File: src/rtl/imem_loader.sv
// imem_loader
//   Boot-time loader for the instruction memory. A byte stream (valid/ready)
//   carries a 16-bit little-endian word count, that many little-endian 32-bit
//   instructions and a final XOR checksum of all instruction bytes. Each
//   assembled instruction is written to consecutive word addresses starting
//   at 0. The core is held in reset until a load finishes with a good checksum.
//
// Ports
//   clk_i         single clock, all state on the rising edge
//   rst_ni        asynchronous active-low reset
//   start_i       begin a load (sampled only in IDLE, DONE, ERROR)
//   rx_valid_i    byte present on rx_data_i
//   rx_data_i     stream byte
//   rx_ready_o    loader can accept a byte
//   imem_we_o     one-cycle write strobe to instruction memory
//   imem_addr_o   word address of the write
//   imem_wdata_o  instruction word
//   cpu_rst_no    core reset, active-low (0 holds the core in reset)
//   busy_o        load in progress
//   done_o        last load succeeded
//   err_o         01 = bad length, 10 = checksum mismatch, 00 = none
//
// ADDR_W is limited to 15 so that the largest legal length fits the 16-bit
// length field.

module imem_loader #(
  parameter int ADDR_W = 11
) (
  input  logic              clk_i,
  input  logic              rst_ni,
  input  logic              start_i,
  input  logic              rx_valid_i,
  input  logic [7:0]        rx_data_i,
  output logic              rx_ready_o,
  output logic              imem_we_o,
  output logic [ADDR_W-1:0] imem_addr_o,
  output logic [31:0]       imem_wdata_o,
  output logic              cpu_rst_no,
  output logic              busy_o,
  output logic              done_o,
  output logic [1:0]        err_o
);

  typedef enum logic [2:0] {
    ST_IDLE,
    ST_LEN_LO,
    ST_LEN_HI,
    ST_DATA,
    ST_CHECK,
    ST_DONE,
    ST_ERROR
  } LoaderState;

  // Largest legal word count, one bit wider than the length field so the
  // comparison is exact for every ADDR_W up to 15.
  localparam logic [16:0] MAX_LEN = 17'd1 << ADDR_W;

  LoaderState        r_state;
  LoaderState        w_nextState;

  logic [15:0]       r_len;
  logic [ADDR_W:0]   r_wordCnt;
  logic [1:0]        r_byteCnt;
  logic [7:0]        r_csum;
  logic [23:0]       r_asm;
  logic [1:0]        r_errCode;
  logic              r_we;
  logic [ADDR_W-1:0] r_addr;
  logic [31:0]       r_wdata;

  logic              w_fire;
  logic              w_startOk;
  logic              w_lenBad;
  logic              w_lastWord;
  logic [15:0]       w_lenNew;
  logic [15:0]       w_wordCntExt;

  assign w_fire    = rx_valid_i & rx_ready_o;
  assign w_startOk = start_i & ((r_state == ST_IDLE) ||
                                (r_state == ST_DONE) ||
                                (r_state == ST_ERROR));

  // Full length as it will be once the high byte currently on the bus lands.
  assign w_lenNew = {rx_data_i, r_len[7:0]};
  assign w_lenBad = (w_lenNew == 16'd0) || ({1'b0, w_lenNew} > MAX_LEN);

  // The word counter is one bit wider than the address so a full-memory load
  // does not wrap before the last-word comparison.
  assign w_wordCntExt = 16'(r_wordCnt);
  assign w_lastWord   = (w_wordCntExt == (r_len - 16'd1));

  assign imem_we_o    = r_we;
  assign imem_addr_o  = r_addr;
  assign imem_wdata_o = r_wdata;

  // State register.
  always_ff @(posedge clk_i or negedge rst_ni) begin
    if (!rst_ni) begin
      r_state <= ST_IDLE;
    end else begin
      r_state <= w_nextState;
    end
  end

  // Next-state logic. Leaving DATA happens on the edge that takes the last
  // byte of the last word, so CHECK is entered together with the final write.
  always_comb begin
    w_nextState = r_state;
    unique case (r_state)
      ST_IDLE: begin
        if (w_startOk) w_nextState = ST_LEN_LO;
      end
      ST_LEN_LO: begin
        if (w_fire) w_nextState = ST_LEN_HI;
      end
      ST_LEN_HI: begin
        if (w_fire) w_nextState = w_lenBad ? ST_ERROR : ST_DATA;
      end
      ST_DATA: begin
        if (w_fire && (r_byteCnt == 2'd3) && w_lastWord) w_nextState = ST_CHECK;
      end
      ST_CHECK: begin
        if (w_fire) w_nextState = (rx_data_i == r_csum) ? ST_DONE : ST_ERROR;
      end
      ST_DONE, ST_ERROR: begin
        if (w_startOk) w_nextState = ST_LEN_LO;
      end
      default: w_nextState = ST_IDLE;
    endcase
  end

  // Status outputs are decoded from the state alone, so a restart from DONE
  // or ERROR drops done/err/cpu reset on the very cycle LEN_LO is entered.
  always_comb begin
    rx_ready_o = 1'b0;
    busy_o     = 1'b0;
    done_o     = 1'b0;
    cpu_rst_no = 1'b0;
    err_o      = 2'b00;
    unique case (r_state)
      ST_LEN_LO, ST_LEN_HI, ST_DATA, ST_CHECK: begin
        rx_ready_o = 1'b1;
        busy_o     = 1'b1;
      end
      ST_DONE: begin
        done_o     = 1'b1;
        cpu_rst_no = 1'b1;
      end
      ST_ERROR: begin
        err_o = r_errCode;
      end
      default: begin
        rx_ready_o = 1'b0;
      end
    endcase
  end

  // Datapath: length capture, byte assembly, checksum and the registered
  // write port. The write strobe is a pulse; address and data hold between
  // writes. The 4th byte goes straight into the write data, so the assembly
  // register only needs the first three bytes.
  always_ff @(posedge clk_i or negedge rst_ni) begin
    if (!rst_ni) begin
      r_len     <= '0;
      r_wordCnt <= '0;
      r_byteCnt <= '0;
      r_csum    <= '0;
      r_asm     <= '0;
      r_errCode <= '0;
      r_we      <= 1'b0;
      r_addr    <= '0;
      r_wdata   <= '0;
    end else begin
      r_we <= 1'b0;
      if (w_startOk) begin
        r_len     <= '0;
        r_wordCnt <= '0;
        r_byteCnt <= '0;
        r_csum    <= '0;
        r_asm     <= '0;
        r_errCode <= '0;
      end else begin
        unique case (r_state)
          ST_LEN_LO: begin
            if (w_fire) r_len[7:0] <= rx_data_i;
          end
          ST_LEN_HI: begin
            if (w_fire) begin
              r_len[15:8] <= rx_data_i;
              if (w_lenBad) r_errCode <= 2'b01;
            end
          end
          ST_DATA: begin
            if (w_fire) begin
              r_csum    <= r_csum ^ rx_data_i;
              r_byteCnt <= r_byteCnt + 2'd1;
              unique case (r_byteCnt)
                2'd0: r_asm[7:0]   <= rx_data_i;
                2'd1: r_asm[15:8]  <= rx_data_i;
                2'd2: r_asm[23:16] <= rx_data_i;
                default: begin
                  r_we      <= 1'b1;
                  r_addr    <= r_wordCnt[ADDR_W-1:0];
                  r_wdata   <= {rx_data_i, r_asm};
                  r_wordCnt <= r_wordCnt + (ADDR_W+1)'(1);
                end
              endcase
            end
          end
          ST_CHECK: begin
            if (w_fire && (rx_data_i != r_csum)) r_errCode <= 2'b10;
          end
          default: begin
            r_we <= 1'b0;
          end
        endcase
      end
    end
  end

endmodule
File: config.mk
export PLATFORM = asap7
export DESIGN_NAME = imem_loader
export DESIGN_NICKNAME = d
export VERILOG_FILES = /design/src/rtl/imem_loader.sv
export SDC_FILE = /design/constraint.sdc
export NUM_CORES = 1
export LEC_CHECK = 0
export BUFFER_PORTS_ARGS = -buffer_cell BUFx4_ASAP7_75t_R
export CORE_ASPECT_RATIO = 0.9
export CORE_MARGIN = 1.2
export CORE_UTILIZATION = 40
export CORNER = WC
export DETAILED_ROUTE_END_ITERATION = 8
export GPL_ROUTABILITY_DRIVEN = 0
export PLACE_DENSITY = 0.57
export SYNTH_ARGS = -nofsm -noshare
export SYNTH_HDL_FRONTEND = slang
export SYNTH_SLANG_ARGS = --single-unit
export TNS_END_PERCENT = 30
File: constraint.sdc
# times in ps, capacitances in fF
create_clock -name clk_i -period 500 [get_ports clk_i]
set_input_delay 100 -clock clk_i [delete_from_list [all_inputs] [get_ports clk_i]]
set_output_delay 100 -clock clk_i [all_outputs]
set_load 0.5 [all_outputs]
==> results of run 1 <==
per-stage QoR:
step                      setup TNS, ps  std cells  utilization [%]  hold WS (ps)  area, µm²
after floorplan                  -69.01        720                -         71.75      92.69
after global placement                0        851            46.76         85.69      100.1
after detailed placement              0        851            46.76         85.76      100.1
after CTS                        -38.83        867            47.60         23.88      101.9
after global routing             -71.40        868            47.67         19.02      102.1
final                            -16.53        868            47.67         21.64      102.1
layout make-up:
class / instances / area [µm²]
fillers: 1122 / 112.1
flip-flops and latches: 111 / 42.08
multi-input cells: 358 / 37.25
repair buffers: 112 / 10.59
tie cells: 111 / 4.855
well taps: 102 / 2.974
inverters: 58 / 2.595
clock buffers: 13 / 1.443
clock inverters: 3 / 0.3062
cells by family after synthesis:
logic type	after synthesis
buf+inv	140
other cells	1
simple gates	195
xor+xnor	28
compound gates	135
flops	111
cells in the mapped netlist (2+ instances only):
| cell | count | share of area [%] |
|---|---|---|
| DFFASRHQNx1 | 111 | 48 |
| NAND2x1 | 88 | 8.8 |
| BUFx2 | 82 | 6.8 |
| INVx1 | 58 | 2.9 |
| OA21x2 | 47 | 5.5 |
| OA211x2 | 42 | 5.6 |
| AND3x1 | 27 | 2.7 |
| AO21x1 | 21 | 2.1 |
| XNOR2x2 | 21 | 3.8 |
| AND2x2 | 20 | 2.0 |
| OR3x1 | 20 | 2.0 |
| AOI21x1 | 11 | 1.5 |
| NOR2x1 | 9 | 0.90 |
| OAI21x1 | 8 | 1.1 |
| AND4x1 | 7 | 0.81 |
| XOR2x2 | 7 | 1.3 |
| OR2x2 | 6 | 0.60 |
| OR5x1 | 6 | 0.80 |
| OR4x1 | 5 | 0.58 |
| AND5x1 | 3 | 0.40 |
| AO211x2 | 2 | 0.53 |
| AO31x2 | 2 | 0.53 |
| NAND3x1 | 2 | 0.37 |
| NOR3x1 | 2 | 0.37 |
registers in the layout, summed over array words and instances, names as in the netlist:
signal and count:
imem_addr_o 11, imem_wdata_o 32, imem_we_o 1, r_asm 24, r_byteCnt 2, r_csum 8, r_errCode 2, r_len 16
r_state 3, r_wordCnt 12
repair_timing:
action | CTS | global route
setup endpoints to repair | 7 | 7
pin swaps | 0 | 1
setup buffers | 0 | 1
gates resized for setup | 3 | 4
critical path, delay by kind of cell (launching register included):
kind | cells | cell delay (ps)
XOR/XNOR | 1 | 52
flip-flops | 1 | 108
AND/OR/NAND/NOR | 5 | 321
worst paths after layout:
kind                                     start              to  slack (ps)  depth (start not counted)
worst min register to register  imem_addr_o[0]  imem_addr_o[0]          84                          1
worst min-delay path                    rst_ni  imem_addr_o[7]          22                          1
worst max register to register      r_state[0]   r_wordCnt[11]          -9                          6
min in group clk_i                rx_data_i[6]       r_csum[6]          58                          3
max in group asynchronous               rst_ni       r_csum[2]         318                          2
worst max-delay path                r_state[0]   r_wordCnt[11]          -9                          6
power by group through the flow:
stage,logic (mW),clock network [mW],registers (mW)
after floorplan,0.387,0,0.352
after global placement,0.468,0,0.353
after detailed placement,0.471,0,0.354
after CTS,0.475,0.114,0.348
after global routing,0.499,0.120,0.353
final,0.473,0.112,0.348
metal layers:
metal  wire length [µm]  up-vias  part of all wire (%)  track usage, %
M1                    -     2168                     -               -
M2                  721     3312                    42           17.37
M3                  839      271                    49           14.30
M4                  137       40                   7.9           2.568
M5                   27        0                   1.6           1.179
M6                    0        0                     0               0
M7                    0        -                     0               0
==> impl_metrics.py, run 1 <==
metrics = {
    "sta": {
        "hold_violations": 0,
        "fin_skew_ps": 7.522,
        "max-slew-margin-rel_pct": 31.37,
        "fmax_ghz": 1.966,
        "setup_ws_ps": -8.602,
        "finalSetupViolCount": 3,
        "finalMaxSlewViolations": 0,
        "min_period_ps": 508.6,
        "period_share_pct": 101.7,
        "rsz0062_at_grt": "yes",
        "worstMarginPinSlew_ps": 219.6,
    },
    "worst_setup_path": {
        "critPathArrivalTime_ps": 582,
        "start_kind": "flip-flop",
        "crit_slowest_cell": "DFFASRHQNx1",
        "cp-end-kind": "flip-flop",
        "critical_path_class": "reg2reg",
        "cp_data_required_time_ps": 574,
        "crit_path_max_fanout": 4,
        "max_stage_delay_ps": 108,
        "path_cells": "OR4x1 -> OR5x1 -> OR5x1 -> OR4x1 -> XOR2x2 -> AND2x2",
    },
    "yosys": {
        "syn_area_um2": 87.87,
        "synth_flop_cell": "DFFASRHQNx1",
        "synth_comb_area_leader": "simple AND/OR/NAND/NOR gates",
        "ys_seq_area_share_pct": 47.88,
        "yosysWarnings": 1,
        "ys_types": 27,
        "synth_xor_area_share_pct": 5.110,
        "avgSynthCellArea_um2": 0.1441,
        "synthArstFlopShare_pct": 100.0,
        "synthSimpleGateAreaFrac_pct": 20.24,
        "syn_inst": 610,
        "synth_seq_cells": 111,
        "yosys.area_share.adder_pct": 0,
        "synth_compound_area_share_pct": 17.02,
    },
    "power_and_ir_drop": {
        "vdd_drop_max_v": 0.002656,
        "cellPowerDensity_nw_per_um2": 9136,
        "total_power_mw": 0.9327,
        "swShare_pct": 33.69,
        "p_comb_share_pct": 50.8,
        "p_switching_mw": 0.3142,
        "p_int_mw": 0.6174,
        "p_leak_nw": 1015,
        "power_frac_seq_pct": 37.3,
        "pwr-share-clk_pct": 12.0,
    },
    "die": {
        "die_h_um": 16.46,
        "coreArea_um2": 214.2,
        "fp-row-count": 51,
        "start_util_pct": 41.03,
        "die_w_um": 18.02,
        "die-area_um2": 296.7,
        "ioPinCount": 62,
    },
    "cts": {
        "cts_tree": "built",
        "htree_num_levels": 3,
        "cts_sinks": 111,
        "cts_hold_buf": 0,
        "ctsRootBufferMaster": "BUFx4",
        "clk_pin_slew_ps": 47,
        "insertion_delay_ps": 100,
        "cts.path.max_buffers": 2,
        "numCtsBuffers": 9,
    },
    "finish": {
        "nets": 773,
        "mostFrequentLayoutCells": "DFFASRHQNx1, TIEHIx1, NAND2x1, BUFx4, INVx1",
        "diodes": 0,
        "syn_to_final_growth_pct": 16.18,
        "drive_gt1_share_pct": 36.55,
    },
    "min_path": {
        "holdCritPathClass": "in2async",
    },
    "route": {
        "drtIter0Drc": 177,
        "dr.pass1.iters": 4,
        "drt-wirelength-per-cell_um": 1.987,
        "viasPerCell": 6.672,
        "antenna_left": 0,
        "num_vias": 5791,
        "drc_errors": 0,
        "wirelength_um": 1725,
    },
    "placement": {
        "dp_slack_ps": 0.3239,
        "dpl.hpwl_um": 1259,
        "io_buffers": 61,
    },
    "global_route": {
        "grt_pass1_vias": 5332,
        "grt_pass1_wl_um": 2734,
        "overflow": 0,
        "grt_max_degree": 70,
        "grt_usage_pct": 7.249,
    },
    "job": {
        "maxCapViolCount": 0,
    },
    "status": {
        "run_status": "complete, but fails checks",
        "violations": "negative setup slack",
    },
}
Power figures use the tool's default switching activity.
==> inputs of run 2 (changes only) <==
- REMOVE_ABC_BUFFERS: unset -> 1
==> impl_metrics.py, run 2 (synthesis results as in run 1) <==
metrics = {
    "status": {
        "run_status": "finished clean",
    },
    "worst_setup_path": {
        "cp-end-kind": "flip-flop",
        "start_kind": "flip-flop",
        "critical_path_class": "reg2reg",
        "critPathArrivalTime_ps": 580,
        "crit_path_max_fanout": 2,
        "cp_data_required_time_ps": 581,
    },
    "sta": {
        "worstMarginPinSlew_ps": 184.4,
        "rsz0062_at_grt": "yes",
        "finalSetupViolCount": 0,
        "max-slew-margin-rel_pct": 42.38,
        "period_share_pct": 99.89,
        "hold_violations": 0,
        "fmax_ghz": 2.002,
        "fin_skew_ps": 7.129,
        "finalMaxSlewViolations": 0,
        "min_period_ps": 499.4,
    },
    "cts": {
        "cts_sinks": 111,
        "ctsRootBufferMaster": "BUFx4",
        "cts_tree": "built",
        "insertion_delay_ps": 100,
        "clk_pin_slew_ps": 50,
        "cts.path.max_buffers": 2,
        "htree_num_levels": 3,
        "numCtsBuffers": 9,
        "cts_hold_buf": 0,
    },
    "route": {
        "drt-wirelength-per-cell_um": 2.026,
        "drc_errors": 0,
        "wl_m3_um": 818,
        "wl_m4_um": 134,
        "viasPerCell": 6.770,
        "wl_m2_um": 757,
        "wirelength_um": 1761,
        "dr.pass1.iters": 4,
        "num_vias": 5883,
        "drtIter0Drc": 117,
        "antenna_left": 0,
    },
    "global_route": {
        "grt_pass1_vias": 5367,
        "overflow": 0,
        "grt_usage_pct": 7.353,
        "grt_pass1_wl_um": 2803,
        "grt_max_degree": 63,
    },
    "placement": {
        "place_area_um2": 99.99,
        "io_buffers": 61,
        "dpl.hpwl_um": 1231,
        "post-place-cells": 848,
    },
    "finish": {
        "largest_register_ffs": 32,
        "mostFrequentLayoutCells": "DFFASRHQNx1, TIEHIx1, NAND2x1, BUFx4, INVx1",
        "stdcell_area_um2": 102.7,
        "drive_gt1_share_pct": 36.77,
        "nFillCells": 1159,
        "syn_to_final_growth_pct": 16.86,
        "finalNonFillerCells": 869,
        "diodes": 0,
        "nets": 774,
    },
    "die": {
        "die-area_um2": 296.7,
        "ioPinCount": 62,
        "die_w_um": 18.02,
        "coreArea_um2": 214.2,
        "fp-row-count": 51,
        "start_util_pct": 41.03,
        "die_h_um": 16.46,
    },
    "power_and_ir_drop": {
        "cellPowerDensity_nw_per_um2": 9139,
        "vdd_drop_max_v": 0.002919,
        "p_leak_nw": 1024,
    },
    "job": {
        "maxCapViolCount": 0,
    },
    "min_path": {
        "holdCritPathClass": "in2async",
    },
}
==> run 2: routing by layer <==
metal	vias up	global-route usage (%)	part of all wire, %
M7	-	0	0
M6	0	0	0
M5	0	1.526	2.9
M4	47	2.055	7.6
M3	283	13.79	46
M2	3383	18.69	43
M1	2170	-	-
==> run 2: power by group <==
| part | internal [mW] | total [mW] | switching, mW |
|---|---|---|---|
| registers | 0.295 | 0.351 | 0.0560 |
| logic | 0.280 | 0.474 | 0.193 |
| clock network | 0.0422 | 0.114 | 0.0716 |
==> run 2: per-stage QoR <==
step / setup slack [ps] / power [mW] / TNS [ps] / utilization, % / hold slack (ps)
5_1_grt: -8.249 / 0.9782 / -20.39 / 47.95 / 11.45
3_3_place_gp: -0.5617 / 0.8180 / -0.5617 / 46.69 / 83.66
2_1_floorplan: -355.8 / 0.6861 / -17610 / - / 71.75
4_1_cts: -4.578 / 0.9372 / -10.42 / 47.75 / 15.60
6_report: 0.5501 / 0.9385 / 0 / 47.95 / 12.07
3_5_place_dp: -10.06 / 0.8209 / -14.39 / 46.69 / 84.83
==> run 2: final timing paths <==
kind / from / to / slack (ps) / depth (start not counted)
setup / recovery: r_state[1] / r_wordCnt[11] / 0.6 / 6
hold / removal: rst_ni / imem_wdata_o[3] / 12 / 1
setup reg to reg: r_state[1] / r_wordCnt[11] / 0.6 / 6
hold reg to reg: imem_addr_o[0] / imem_addr_o[0] / 85 / 1
max in group asynchronous: rst_ni / imem_wdata_o[9] / 334 / 2
min in group clk_i: rx_data_i[1] / r_csum[1] / 59 / 3
==> run 2: area by class of cell <==
type,count,area (µm²),share of cell area [%]
flip-flops and latches,111,42.08,40.98
tie cells,111,4.855,4.728
inverters,58,2.595,2.527
repair buffers,113,10.89,10.61
clock buffers,11,1.298,1.264
well taps,102,2.974,2.896
multi-input cells,358,37.31,36.33
clock inverters,5,0.6853,0.6673
==> run 2: timing repair <==
item,in CTS,in global routing
pin swaps,4,5
setup endpoints to repair,8,10
resized for setup,7,7
setup buffers,2,3
==> run 2: worst max-delay path: stages (launching register included) <==
cell and delay (ps):
DFFASRHQNx1 109, OR4x1 71, OR5x1 81, OR5x1 75, OR4x1 64, XOR2x2 53, AND2x2 28
